===== config.mk =====
export PLATFORM = asap7
export DESIGN_NAME = uart_tx_arbiter
export DESIGN_NICKNAME = d
export VERILOG_FILES = /design/src/rtl/uart_tx_arbiter.sv
export SDC_FILE = /design/constraint.sdc
export NUM_CORES = 1
export LEC_CHECK = 0
export ABC_AREA = 1
export BUFFER_PORTS_ARGS = -buffer_cell BUFx2_ASAP7_75t_R
export CAP_MARGIN = 10
export CORE_AREA = 1 1 9.6 9.8
export CORNER = BC
export DETAILED_ROUTE_END_ITERATION = 10
export DIE_AREA = 0 0 10.6 10.8
export HOLD_SLACK_MARGIN = 10.0
export PLACE_DENSITY_LB_ADDON = 0.1
export SYNTH_ARGS = -nofsm -noshare
export SYNTH_HDL_FRONTEND = slang
export SYNTH_SLANG_ARGS = --single-unit

===== constraint.sdc =====
# times in ps, capacitances in fF
create_clock -name clock_i -period 340 [get_ports clock_i]
set_input_delay 68 -clock clock_i [delete_from_list [all_inputs] [get_ports clock_i]]
set_output_delay 68 -clock clock_i [all_outputs]
set_load 0.5 [all_outputs]

===== src/rtl/uart_tx_arbiter.sv =====
// ----------------------------------------------------------------------------
// Module : uart_tx_arbiter
// Brief  : Packet-granular round-robin sharing of one UART transmitter, with
//          drain-sequenced baud-rate changes.
// Rev    : 1.0
// ----------------------------------------------------------------------------
`default_nettype none

module uart_tx_arbiter #(
  parameter int NUM_REQ        = 4,
  parameter int DATA_WIDTH     = 8,
  parameter int BAUD_SEL_WIDTH = 2,
  parameter int BAUD_RESET     = 0,
  parameter int DRAIN_CYCLES   = 4096
) (
  input  logic                          clock_i,
  input  logic                          reset_n_i,
  input  logic [NUM_REQ-1:0]            req_valid_i,
  input  logic [NUM_REQ*DATA_WIDTH-1:0] req_data_i,
  input  logic [NUM_REQ-1:0]            req_last_i,
  output logic [NUM_REQ-1:0]            req_ready_o,
  output logic [NUM_REQ-1:0]            grant_o,
  input  logic                          baud_update_i,
  input  logic [BAUD_SEL_WIDTH-1:0]     baud_value_i,
  output logic                          baud_pending_o,
  input  logic                          data_buffer_full_i,
  output logic [DATA_WIDTH-1:0]         data_o,
  output logic                          data_write_o,
  output logic [BAUD_SEL_WIDTH-1:0]     baudrate_select_o
);

  localparam int c_PTR_W = $clog2(NUM_REQ);
  localparam int c_CNT_W = (DRAIN_CYCLES > 1) ? $clog2(DRAIN_CYCLES) : 1;
  localparam logic [c_PTR_W-1:0]        c_PTR_RESET  = c_PTR_W'(NUM_REQ - 1);
  localparam logic [c_CNT_W-1:0]        c_DRAIN_LOAD = c_CNT_W'(DRAIN_CYCLES - 1);
  localparam logic [BAUD_SEL_WIDTH-1:0] c_BAUD_RESET = BAUD_SEL_WIDTH'(BAUD_RESET);

  typedef enum logic [1:0] {
    S_IDLE  = 2'd0,
    S_GRANT = 2'd1,
    S_DRAIN = 2'd2
  } state_t;

  state_t                    r_state;
  state_t                    w_state_nxt;
  logic [NUM_REQ-1:0]        r_grant;
  logic [NUM_REQ-1:0]        w_grant_nxt;
  logic [c_PTR_W-1:0]        r_ptr;
  logic [c_PTR_W-1:0]        w_ptr_nxt;
  logic [c_PTR_W-1:0]        w_cand;
  logic                      w_found;
  logic [DATA_WIDTH-1:0]     r_data;
  logic                      r_write;
  logic [BAUD_SEL_WIDTH-1:0] r_baud_sel;
  logic [BAUD_SEL_WIDTH-1:0] r_baud_value;
  logic                      r_baud_pending;
  logic [c_CNT_W-1:0]        r_drain_cnt;
  logic                      w_accept;
  logic                      w_last;
  logic [DATA_WIDTH-1:0]     w_byte;

  assign req_ready_o       = (r_state == S_GRANT && !data_buffer_full_i) ?
                             (r_grant & req_valid_i) : '0;
  assign w_accept          = |req_ready_o;
  assign w_last            = |(req_ready_o & req_last_i);
  assign grant_o           = r_grant;
  assign data_o            = r_data;
  assign data_write_o      = r_write;
  assign baudrate_select_o = r_baud_sel;
  assign baud_pending_o    = r_baud_pending;

  always_comb begin
    w_byte = '0;
    for (int k = 0; k < NUM_REQ; k++) begin
      if (r_grant[k]) w_byte = req_data_i[k*DATA_WIDTH +: DATA_WIDTH];
    end
  end

  always_ff @(posedge clock_i or negedge reset_n_i) begin
    if (!reset_n_i) begin
      r_state <= S_IDLE;
      r_grant <= '0;
      r_ptr   <= c_PTR_RESET;
    end else begin
      r_state <= w_state_nxt;
      r_grant <= w_grant_nxt;
      r_ptr   <= w_ptr_nxt;
    end
  end

  always_comb begin
    w_state_nxt = r_state;
    w_grant_nxt = r_grant;
    w_ptr_nxt   = r_ptr;
    w_cand      = r_ptr;
    w_found     = 1'b0;
    case (r_state)
      S_IDLE: begin
        // A queued baud change takes priority over starting a new packet.
        if (r_baud_pending) begin
          w_state_nxt = S_DRAIN;
        end else if (|req_valid_i) begin
          for (int i = 1; i <= NUM_REQ; i++) begin
            w_cand = c_PTR_W'((int'(r_ptr) + i) % NUM_REQ);
            if (!w_found && req_valid_i[w_cand]) begin
              w_found             = 1'b1;
              w_ptr_nxt           = w_cand;
              w_grant_nxt         = '0;
              w_grant_nxt[w_cand] = 1'b1;
            end
          end
          w_state_nxt = S_GRANT;
        end
      end
      S_GRANT: begin
        if (w_accept && w_last) begin
          w_grant_nxt = '0;
          w_state_nxt = S_IDLE;
        end
      end
      S_DRAIN: begin
        if (!baud_update_i && r_drain_cnt == '0) w_state_nxt = S_IDLE;
      end
      default: begin
        w_grant_nxt = '0;
        w_state_nxt = S_IDLE;
      end
    endcase
  end

  always_ff @(posedge clock_i or negedge reset_n_i) begin
    if (!reset_n_i) begin
      r_data         <= '0;
      r_write        <= 1'b0;
      r_baud_sel     <= c_BAUD_RESET;
      r_baud_value   <= c_BAUD_RESET;
      r_baud_pending <= 1'b0;
      r_drain_cnt    <= '0;
    end else begin
      r_write <= w_accept;
      if (w_accept) r_data <= w_byte;

      // A fresh update always wins; inside DRAIN it restarts the idle window.
      if (baud_update_i) begin
        r_baud_value   <= baud_value_i;
        r_baud_pending <= 1'b1;
        if (r_state == S_DRAIN) r_drain_cnt <= c_DRAIN_LOAD;
      end else if (r_state == S_DRAIN) begin
        if (r_drain_cnt == '0) begin
          r_baud_sel     <= r_baud_value;
          r_baud_pending <= 1'b0;
        end else begin
          r_drain_cnt <= r_drain_cnt - 1'b1;
        end
      end

      if (r_state == S_IDLE && r_baud_pending) r_drain_cnt <= c_DRAIN_LOAD;
    end
  end

endmodule

`default_nettype wire


Yosys cells after proc, flatten, opt, wreduce, memory -nomap -nowiden
Index checks and enable logic that the tools add are counted.
{"block": "classes", "mul": 0, "shifts": 0, "reduce_logical": 31, "magnitude_cmp": 8, "bitwise_logic": 5, "n_eq_ne": 9, "addsub": 5, "n_mux": 58, "div_mod_pow": 0}
{"op": "12-bit 2-to-1 mux", "count": 5}
{"op": "4-bit 2-to-1 mux", "count": 8}
{"op": "8-bit 2-to-1 mux", "count": 4}
{"op": "1-bit 2-to-1 mux", "count": 23}
{"op": "2-bit 2-to-1 mux", "count": 8}
{"op": "12-bit logical NOT", "count": 1}
{"op": "2-bit by 3-bit less-than comparator with 1-bit output (second input constant)", "count": 4}
{"op": "4-bit case mux with 3 select lines", "count": 1}
{"op": "4-bit OR reduction", "count": 3}
{"op": "12-bit by 1-bit subtractor with 12-bit output (second input constant)", "count": 1}
{"op": "1-bit logical AND", "count": 11}
{"op": "4-bit bitwise AND", "count": 2}
{"op": "1-bit binary-select mux with 2-bit select", "count": 4}
{"op": "1-bit demux with 2-bit select", "count": 4}
{"op": "2-bit by 1-bit greater-or-equal comparator with 1-bit output (second input constant)", "count": 4}
{"op": "2-bit != test (second input constant)", "count": 3}
{"op": "2-bit case mux with 3 select lines", "count": 1}
{"op": "3-bit AND reduction", "count": 2}
{"op": "2-bit nonzero test", "count": 3}
{"op": "1-bit logical NOT", "count": 5}
{"op": "5-bit != test (second input constant)", "count": 1}
{"op": "5-bit AND reduction", "count": 1}
{"op": "2-bit by 1-bit adder with 2-bit output (second input constant)", "count": 2}
{"op": "2-bit adder (second input constant)", "count": 2}
{"op": "other kinds (10)", "count": 13}
{"block": "totals", "ram_bits": 0, "n_memories": 0, "regBits": 34, "word_cells": 125, "latchBits": 0, "rom_bits": 0, "inputBits": 46}

Depth between registers and ports, before layout
Gate-level depths: netlist (run 1).
{"block": "logic_depth", "depth_word": 25, "depth_mapped": 11, "mapped_depth_nobuf": 11}

Least setup slack after synthesis (run 1)
OpenSTA, ideal clock, no wires.
{"block": "synth_path", "path_type": "input to register", "from": "input port req_valid_i[0]", "to": "register r_ptr[0]", "setup_slack_ps": 115.6, "stages": 10, "setup_time_ps": 15.1, "path_buffers": 0, "t_arrival_ps": 209.3, "required_ps": 324.9, "path_cell_list": "INVx1 NOR2x1 NOR2x1 NAND2x1 NAND2x2 NAND2x2 NOR2x2 NOR2x2 NAND2x1 XOR2x1"}
{"block": "synth_between", "elab_chain_len": 22}
{"element": "start, declared", "line": "18", "rtl": "input logic [NUM_REQ-1:0] req_valid_i,"}
{"element": "1-bit binary-select mux with 2-bit select", "line": "105", "rtl": "if (!w_found && req_valid_i[w_cand]) begin"}
{"element": "1-bit 2-to-1 mux (implied by the code)", "line": "105"}
{"element": "1-bit 2-to-1 mux", "line": "105"}
{"element": "1-bit 2-to-1 mux", "line": "102", "rtl": "end else if (|req_valid_i) begin"}
{"element": "1-bit 2-to-1 mux", "line": "100", "rtl": "if (r_baud_pending) begin"}
{"element": "1-bit 2-to-1 mux", "line": "97", "rtl": "case (r_state)"}
{"element": "1-bit logical NOT", "line": "105"}
{"element": "1-bit logical AND", "line": "105"}
{"element": "[6 not listed]"}
{"element": "1-bit 2-to-1 mux", "line": "105"}
{"element": "1-bit 2-to-1 mux", "line": "102"}
{"element": "1-bit 2-to-1 mux", "line": "100"}
{"element": "1-bit 2-to-1 mux", "line": "97"}
{"element": "1-bit logical NOT", "line": "105"}
{"element": "1-bit logical AND", "line": "105"}
{"element": "4-bit nonzero test (no line)"}
{"element": "4-bit AND reduction (no line)"}
{"element": "end signal, assigned", "line": "83", "rtl": "r_ptr <= c_PTR_RESET;"}
{"element": "end signal, assigned", "line": "87", "rtl": "r_ptr <= w_ptr_nxt;"}
{"element": "end, declared", "line": "48", "rtl": "logic [c_PTR_W-1:0] r_ptr;"}
Parallel ways exist; a longest one is shown, timed or not. The select of a mux whose other input is x is not followed.
A chain may end at the register's enable or synchronous reset.

Final worst setup path (run 1)
{"block": "layout_path", "from": "register r_drain_cnt[1]", "to": "register r_drain_cnt[1]"}
{"block": "layout_between", "elab_chain_len": 5}
{"element": "start, declared", "line": "57", "rtl": "logic [c_CNT_W-1:0] r_drain_cnt;"}
{"element": "start signal, assigned", "line": "147", "rtl": "if (r_state == S_DRAIN) r_drain_cnt <= c_DRAIN_LOAD;"}
{"element": "start signal, assigned", "line": "153", "rtl": "r_drain_cnt <= r_drain_cnt - 1'b1;"}
{"element": "start signal, assigned", "line": "157", "rtl": "if (r_state == S_IDLE && r_baud_pending) r_drain_cnt <= c_DRAIN_LOAD;"}
{"element": "12-bit by 1-bit subtractor with 12-bit output", "line": "153"}
{"element": "12-bit 2-to-1 mux", "line": "149", "rtl": "if (r_drain_cnt == '0) begin"}
{"element": "12-bit 2-to-1 mux", "line": "148", "rtl": "end else if (r_state == S_DRAIN) begin"}
{"element": "12-bit 2-to-1 mux", "line": "144", "rtl": "if (baud_update_i) begin"}
{"element": "12-bit 2-to-1 mux", "line": "157"}
Parallel ways exist; a longest one is shown, timed or not. The select of a mux whose other input is x is not followed.

==> impl_results.md, run 1 <==
* Post-route antenna net violation count at 0
* Wire length on M3 at 361 um
* Placed cell count at 472
* Boundary pin count at 66
* Cell taking the most area after synthesis: DFFASRHQNx1
* CTS HTree Levels at 2
* Max-Cap Viols at 0
* Vias/cell at 6.18
* CTS tree: built
* Die area at 114 um^2
* Clock skew after layout at 3.59 ps
* Ratio of cells with drive above 1 in the final layout at 27.2%
* Port bufs at 65
* Most frequent cells in the layout: 70 x BUFx2, 47 x NOR2x1, 45 x NAND2x1
* Min Tclk post-route at 260 ps
* Core area at 73.7 um^2
* # diodes at 0
* Setup TNS at 0 ps
* Status: completed
* DR vias at 2967
* Commonest non-fill, non-tap cell in the layout: BUFx2
* # setup viols final at 0
* Actual slew at the worst max-slew pin at 114 ps
* Rel. slew slack at 64.4%
* Ranking of synthesized cells by area: DFFASRHQNx1 33%, NOR2x1 10%, NAND2x1 10%
* WL M2 at 302 um
* Initial DRC count at 40
* First-pass GRT wire length at 1.27 mm
* Final Cycle Share at 76.6%
* Clock Sinks at 34
* Fmax at 3.84 GHz
* Startpoint types: flop
* Post-synthesis register bit count at 34
* Final WL at 764 um
* Post-DR wirelength/cell at 1.59 um
* Num CTS Buffers at 5
* Area Overhead vs Synth at 19.8%
* Lkg Pwr at 26.1 nW
* Fin cells at 480
* Crit Path Class: reg -> reg
* Overflow left after global routing at 0
* Final Hold Fails at 0
* Die height at 10.8 um
* Row cnt at 32
* Nets@finish at 461
* CTS resizes at 0
* CP endpoint kind: flop
* Reg clk slew, reported paths at 26 ps
* # hold bufs at CTS at 0
* Post-DP HPWL at 626 um
* Arrival time at the worst endpoint at 289 ps
* RSZ-0062 raised after global routing: no
* Top routing layer in use: M5
* Share of the synthesized area in the top cell type at 32.6%
* Initial Utilization at 53.6%
* Root buffer cell: BUFx2
* Synthesized area at 39.5 um^2
* Die W at 10.6 um
* Largest net degree at the start of global routing at 35
* DR pass1 iterations at 4
* CTS Buffer Depth at 2
* Later-pin clock latency in the skew report at 39 ps
* Worst vdd ir at 4.02 mV
* Fillers at 471
* Syn. warnings at 1
* Final Max Tran Viols at 0
* Worst hold-check path type: in -> reg
* Postcts setup bufs at 0
* Required @ worst endpoint at 368 ps
* Sequential area share after synthesis at 32.6%
* M4 wire length at 62 um
* Synthesized area per cell at 0.124 um^2
* Critical-path maximum fanout at 12
* Power per cell area at 17000 nW/um^2
* GRT Total Usage at 8.66%
* Count of cell types in the netlist at 32
* GP Congestion at 0.557
* Mapped Cells at 319
* Number of global-route vias before repair at 2827
* Drc violations at 0
registers in the layout (all words and copies together) (netlist names):
signal	flops
r_drain_cnt	12
data_o	8
grant_o	4
baudrate_select_o	2
r_baud_value	2
r_ptr	2
r_state	2
baud_pending_o	1
data_write_o	1
logic make-up after synthesis:
family / count (synthesis) / synth area share, %
AND/OR/NAND/NOR: 131 / 31.6
other: 1 / 0.111
AO/OA/AOI/OAI: 93 / 26.3
flip-flops: 34 / 32.6
XOR/XNOR: 4 / 1.66
buffers and inverters: 56 / 7.67
stage by stage:
| stage | utilization (%) | worst slack, ps | hold WS [ps] | power [mW] | cell area, um^2 |
|---|---|---|---|---|---|
| 2_1_floorplan | - | 116 | 39.2 | 0.655 | 41.0 |
| 3_3_place_gp | 63.3 | 88.9 | 41.0 | 0.716 | 46.7 |
| 3_5_place_dp | 63.3 | 84.8 | 41.1 | 0.720 | 46.7 |
| 4_1_cts | 64.3 | 82.4 | 37.3 | 0.807 | 47.4 |
| 5_1_grt | 64.3 | 68.3 | 35.3 | 0.838 | 47.4 |
| 6_report | 64.3 | 79.5 | 37.7 | 0.804 | 47.4 |
area by class of cell:
type / count / area, um^2 / share of cell area (%)
inverter: 46 / 2.06 / 4.34
clock inverter: 2 / 0.146 / 0.308
timing repair buffer: 66 / 4.83 / 10.2
sequential: 34 / 12.9 / 27.2
multi-input combinational: 228 / 23.6 / 49.7
clock buffer: 6 / 0.539 / 1.14
tie: 34 / 1.49 / 3.14
tap: 64 / 1.87 / 3.94
power breakdown:
part           total, mW  switching, mW  internal (mW)
logic              0.466          0.254          0.211
registers          0.248         0.0503          0.197
clock network     0.0907         0.0544         0.0363
total              0.804          0.359          0.445
worst paths after layout:
| kind | from | endpoint | slack (ps) | depth (start not counted) |
|---|---|---|---|---|
| min | baud_value_i[0] | r_baud_value[0] | 38 | 2 |
| min reg2reg | r_drain_cnt[7] | r_drain_cnt[7] | 42 | 1 |
| min in group asynchronous | reset_n_i | r_drain_cnt[2] | 46 | 1 |
| max reg2reg | r_drain_cnt[1] | r_drain_cnt[1] | 80 | 8 |
| max | r_drain_cnt[1] | r_drain_cnt[1] | 80 | 8 |
| max in group asynchronous | reset_n_i | r_ptr[1] | 243 | 1 |
cells in the mapped netlist, drive strengths merged:
master,instances
OR2,2
NAND3,6
XNOR2,1
XOR2,3
AND2,10
AND3,5
OA21,14
BUF,10
AO221,8
OR3,2
AO31,1
AND4,2
TIEHI,1
INV,46
AOI211,1
AO22,8
OR4,3
NAND2,48
DFFASRHQN,34
AOI22,1
NOR3,2
OR5,1
NOR2,50
AOI21,9
OAI21,24
AO21,27
worst max-delay path, cell delays in order, from the launching register on:
cell         delay, ps
DFFASRHQNx1         52
NAND2x1             20
OR4x1               41
NOR2x1              13
AOI21x1             13
NOR2x1              40
INVx2               33
OR2x2               26
NAND2x1              7
layer usage:
metal	track usage [%]	up-vias
M5	3.36	0
M1	-	1203
M6	0	0
M7	0	-
M2	20.3	1575
M3	16.5	150
M4	2.28	39
No activity file was read; power rests on OpenSTA's default activity.
==> run 2, diff against run 1 <==
- CORE_AREA: 1 1 9.6 9.8 -> 1 1 10 10.2
- DIE_AREA: 0 0 10.6 10.8 -> 0 0 11 11.2
- clock period: 340 -> 237 ps (I/O delays scaled with it)
==> impl_results.md, run 2 (synthesis results as in run 1) <==
* Placement Setup Slack at 5.37 ps
* Lkg Pwr at 27.7 nW
* Later-pin clock latency in the skew report at 40 ps
* Internal reg-to-reg setup slack at 9 ps
* FF/Latch Area at 12.9 um^2
* Reg clk slew, reported paths at 28 ps
* Final Hold Fails at 0
* RR Startpoint: r_ptr[0]
* Die height at 11.2 um
* Clock Sinks at 34
* Ratio of cells with drive above 1 in the final layout at 30.6%
* Root buffer cell: BUFx2
* Critical-path maximum fanout at 15
* Startpoint types: flop
* Die area at 123 um^2
* M4 Use GR at 2.34%
* Hold Crit Depth at 2
* Most frequent cells in the layout: 71 x BUFx2, 46 x NOR2x1, 45 x NAND2x1
* GRT Total Usage at 8.17%
* Area Overhead vs Synth at 24.1%
* Max-Cap Viols at 0
* CTS HTree Levels at 2
* Fin cells at 500
* CTS tree: built
* Worst setup endpoint: grant_o[2]
* # diodes at 0
* # setup viols final at 0
* Reg2reg path depth at 10
* Post-route antenna net violation count at 0
* Vias/cell at 6.10
* Largest net degree at the start of global routing at 23
* CTS Buffer Depth at 2
* Power per cell area at 24400 nW/um^2
* Core area at 79.9 um^2
* Boundary pin count at 66
* Largest reg by FF count: r_drain_cnt
* Setup ws final at 9.08 ps
* Arrival time at the worst endpoint at 254 ps
* Worst Setup SP: r_ptr[0]
* GRT busiest layer: M2
* Initial DRC count at 46
* Num CTS Buffers at 5
* First-pass GRT wire length at 1.31 mm
* Crit Path Class: reg -> reg
* Drc violations at 0
* Fillers at 469
* Worst vdd ir at 5.12 mV
* Fmax at 4.39 GHz
* DR vias at 3052
* Initial Utilization at 49.5%
* Worst R2R End: grant_o[2]
* Nets@finish at 479
* GP Congestion at 0.549
* Number of global-route vias before repair at 2911
* M3 usage at 16.5%
* Required @ worst endpoint at 263 ps
* Worst hold-check path type: in -> reg
* Overflow left after global routing at 0
* Min Tclk post-route at 228 ps
* Largest register FFs at 12
* Commonest non-fill, non-tap cell in the layout: BUFx2
* Port bufs at 65
* Rel. slew slack at 80.5%
* Post-DR wirelength/cell at 1.60 um
* Actual slew at the worst max-slew pin at 62.6 ps
* Clock skew after layout at 4.05 ps
* Status: completed
* Final WL at 799 um
* CP endpoint kind: flop
* Placed cell count at 484
* Final Cycle Share at 96.2%
* M2 usage at 17.9%
* Die W at 11 um
* DR pass1 iterations at 4
* Final Max Tran Viols at 0
* Row cnt at 33
* Post-DP HPWL at 654 um
* Design Power at 1.20 mW
* Area of the multi-input gates at 23.6 um^2
## run 2: changes by cell type in the layout (fill, tap and decap cells not counted), sizes merged
| cell | before | now |
|---|---|---|
| INV | 48 | 49 |
| BUF | 72 | 89 |
## run 2: how the worst min path moves through the flow
stage                    start               to  slack, ps
3_3_place_gp    r_drain_cnt[7]   r_drain_cnt[7]         41
6_report       baud_value_i[1]  r_baud_value[1]         16
5_1_grt        baud_value_i[1]  r_baud_value[1]         13
2_1_floorplan        reset_n_i         r_ptr[0]         22
4_1_cts        baud_value_i[0]  r_baud_value[0]         15
3_5_place_dp    r_drain_cnt[7]   r_drain_cnt[7]         41
## run 2: area by class of cell
| class | instances | area share [%] |
|---|---|---|
| repair buffers | 84 | 13.1 |
| clock inverters | 3 | 0.505 |
| multi-input cells | 228 | 48.2 |
| well taps | 66 | 3.92 |
| tie cells | 34 | 3.03 |
| inverters | 46 | 4.22 |
| flip-flops and latches | 34 | 26.3 |
| clock buffers | 5 | 0.743 |
## run 2: what timing repair did
| action | 4_1_cts | 5_1_grt |
|---|---|---|
| setup endpoints to repair | 0 | 6 |
| setup buffers | 0 | 7 |
| hold endpoints to repair | 10 | 0 |
| resized for setup | 0 | 2 |
| hold buffers | 1 | 0 |
## run 2: through the flow
stage | TNS [ps] | area (um^2) | hold slack [ps] | util (%)
floorplan | 0 | 41.0 | 21.6 | -
global placement | 0 | 47.7 | 40.8 | 59.7
detailed placement | 0 | 47.7 | 41.1 | 59.7
CTS | 0 | 48.4 | 15.2 | 60.6
global route | -0.177 | 49.0 | 13.4 | 61.4
finish | 0 | 49.0 | 16.0 | 61.4
## run 2: layer usage
layer / wire, um / vias to the layer above
M7: 0 / -
M6: 0 / 0
M5: 40 / 0
M4: 79 / 36
M3: 381 / 174
M2: 298 / 1603
M1: - / 1239
## run 2: power breakdown
group | total (mW) | internal (mW) | leakage [nW] | switching [mW]
clock | 0.122 | 0.0371 | 0.397 | 0.0846
combinational | 0.737 | 0.340 | 23.2 | 0.397
sequential | 0.337 | 0.283 | 4.12 | 0.0539
## run 2: worst max-delay path: stages (launching register included)
cell         delay [ps]
DFFASRHQNx1          47
BUFx6f               22
XOR2x2               33
OAI21x1              16
NAND2x2              15
BUFx3                16
NAND3x1              12
BUFx3                21
NAND3x1              11
AOI21x1               9
OAI21x1               9
==> run 3, diff against run 2 <==
- ABC_AREA: 1 -> default
- CORE_AREA: 1 1 10 10.2 -> 1 1 9.5 9.7
- DIE_AREA: 0 0 11 11.2 -> 0 0 10.5 10.7
==> impl_results.md, run 3 <==
* Actual slew at the worst max-slew pin at 67.7 ps
* Clock Sinks at 34
* Most frequent cells in the layout: 72 x BUFx2, 34 x AO21x1, 34 x DFFASRHQNx1, 34 x TIEHIx1, 30 x INVx1
* Final Hold Fails at 0
* GRT Total Usage at 8.19%
* RSZ-0062 raised after global routing: no
* Die height at 10.7 um
* Later-pin clock latency in the skew report at 38 ps
* Ranking of synthesized cells by area: DFFASRHQNx1 37%, AO21x1 8.5%, NAND2x1 4.8%
* Placement Setup Slack at 27.4 ps
* Reg clk slew, reported paths at 25 ps
* Clock skew after layout at 3.58 ps
* Setup TNS at 0 ps
* Max-Cap Viols at 0
* Number of global-route vias before repair at 2682
* DR pass1 iterations at 3
* Cell taking the most area after synthesis: DFFASRHQNx1
* Lkg Pwr at 25.9 nW
* CTS resizes at 0
* Initial Utilization at 49.6%
* Vias/cell at 6.68
* Share of the synthesized area in the top cell type at 36.9%
* Share of total power in the clock network at 36.2%
* Post-synthesis register bit count at 34
* Final Cycle Share at 93.8%
* Power Internal at 246 uW
* Setup ws final at 14.7 ps
* Count of cell types in the netlist at 35
* Sw Ratio at 31.6%
* Psw at 114 uW
* GP Congestion at 0.551
* Post-DP HPWL at 572 um
* Post-DR wirelength/cell at 1.70 um
* Port bufs at 65
* Power per cell area at 8280 nW/um^2
* Root buffer cell: BUFx2
* Fin Hold WS at 22.1 ps
* Fraction of registers with async set/reset at 100%
* Critical-path maximum fanout at 7
* Core area at 70.5 um^2
* Overflow left after global routing at 0
* Commonest cells post-synth: 34 x AO21x1, 34 x DFFASRHQNx1, 30 x INVx1
* CTS HTree Levels at 2
* Worst vdd ir at 2.48 mV
* Fmax at 4.50 GHz
* Ratio of cells with drive above 1 in the final layout at 39.5%
* Crit Path Class: reg -> out
* Initial DRC count at 52
* Final Max Tran Viols at 0
* CTS tree: built
* Syn. warnings at 1
* Area Overhead vs Synth at 24.2%
* Fillers at 424
* Nets@finish at 412
* Final WL at 728 um
* Drc violations at 0
* Required @ worst endpoint at 190 ps
* Combinational share of power at 17.1%
* CTS Buffer Depth at 2
* DR vias at 2864
* Largest net degree at the start of global routing at 31
* Rel. slew slack at 78.9%
* # diodes at 0
* Die W at 10.5 um
* Sequential cell fraction of total power at 46.8%
* Top FF cell, synth: DFFASRHQNx1
* Row cnt at 31
* First-pass GRT wire length at 1.19 mm
* Largest register FFs at 12
* # setup viols final at 0
* Startpoint types: flop
* Boundary pin count at 66
* Worst hold-check path type: in -> async
* Die area at 112 um^2
* Arrival time at the worst endpoint at 175 ps
* Synthesized area per cell at 0.133 um^2
* CP endpoint kind: output pin
* Commonest non-fill, non-tap cell in the layout: BUFx2
* Post-route antenna net violation count at 0
* Largest reg by FF count: r_drain_cnt
* Mapped Cells at 262
* Num CTS Buffers at 5
* Status: completed
* Min Tclk post-route at 222 ps
* Sequential area share after synthesis at 36.9%
* Synthesized area at 34.9 um^2
-- run 3: cell count changes in the layout (fill, tap and decap cells not counted), moves of 10 or more --
cell	previous run	this run
AND3x1	5	15
NAND2x1	45	19
OA211x2	0	13
OAI21x1	24	4
NOR2x1	46	14
INVx1	42	30
-- run 3: timing repair --
action                     4_1_cts  5_1_grt
setup endpoints to repair        0        0
setup buffers                    0        0
hold buffers                     1        1
hold endpoints to repair         4        2
-- run 3: worst paths after layout --
check / end / from / depth (start not counted) / slack, ps
setup / recovery: req_ready_o[3] / r_state[0] / 4 / 15
hold / removal: grant_o[0] / reset_n_i / 3 / 22
setup reg to reg: r_drain_cnt[9] / r_drain_cnt[2] / 6 / 23
hold reg to reg: grant_o[1] / grant_o[1] / 1 / 45
max in group asynchronous: data_o[7] / reset_n_i / 4 / 158
min in group clock_i: data_o[4] / req_data_i[28] / 3 / 30
-- run 3: through the flow --
| step | cell area [um^2] | util (%) | total power [mW] | std cells |
|---|---|---|---|---|
| 6_report | 43.4 | 61.6 | 0.359 | 429 |
| 5_1_grt | 43.4 | 61.6 | 0.371 | 429 |
| 4_1_cts | 43.3 | 61.5 | 0.360 | 428 |
| 3_5_place_dp | 42.6 | 60.4 | 0.234 | 419 |
| 3_3_place_gp | 42.6 | 60.4 | 0.233 | 419 |
| 2_1_floorplan | 36.4 | - | 0.208 | 295 |
-- run 3: worst max-delay path: stages (launching register included) --
cell and delay (ps):
DFFASRHQNx1 64, INVx3 15, AND3x1 22, AND3x1 21, BUFx2 14
-- run 3: cells by family after synthesis --
group,Yosys count,share of synthesized area (%)
XOR/XNOR,10,4.63
AND/OR/NAND/NOR,81,22.7
AO/OA/AOI/OAI,89,27.6
other,1,0.125
flip-flops,34,36.9
buffers and inverters,47,8.05
-- run 3: cell type report --
cell class / count / area (um^2) / area share (%)
tap: 62 / 1.81 / 4.16
timing repair buffer: 78 / 5.85 / 13.5
sequential: 34 / 12.9 / 29.7
clock inverter: 2 / 0.146 / 0.336
clock buffer: 6 / 0.539 / 1.24
multi-input combinational: 180 / 19.2 / 44.2
inverter: 33 / 1.50 / 3.46
tie: 34 / 1.49 / 3.43
-- run 3: metal layers --
metal | global-route usage (%) | vias up | wire length [um]
M5 | 5.12 | 0 | 62
M1 | - | 1098 | -
M3 | 16.4 | 201 | 350
M2 | 16.8 | 1509 | 250
M6 | 0 | 0 | 0
M4 | 1.88 | 56 | 65
M7 | 0 | - | 0
-- run 3: power groups by stage --
stage | Clock, mW | Sequential (mW) | Combinational, mW
after global routing | 0.139 | 0.168 | 0.0642
after CTS | 0.131 | 0.168 | 0.0607
after global placement | 0 | 0.173 | 0.0599
after detailed placement | 0 | 0.174 | 0.0601
final | 0.130 | 0.168 | 0.0614
after floorplan | 0 | 0.173 | 0.0347
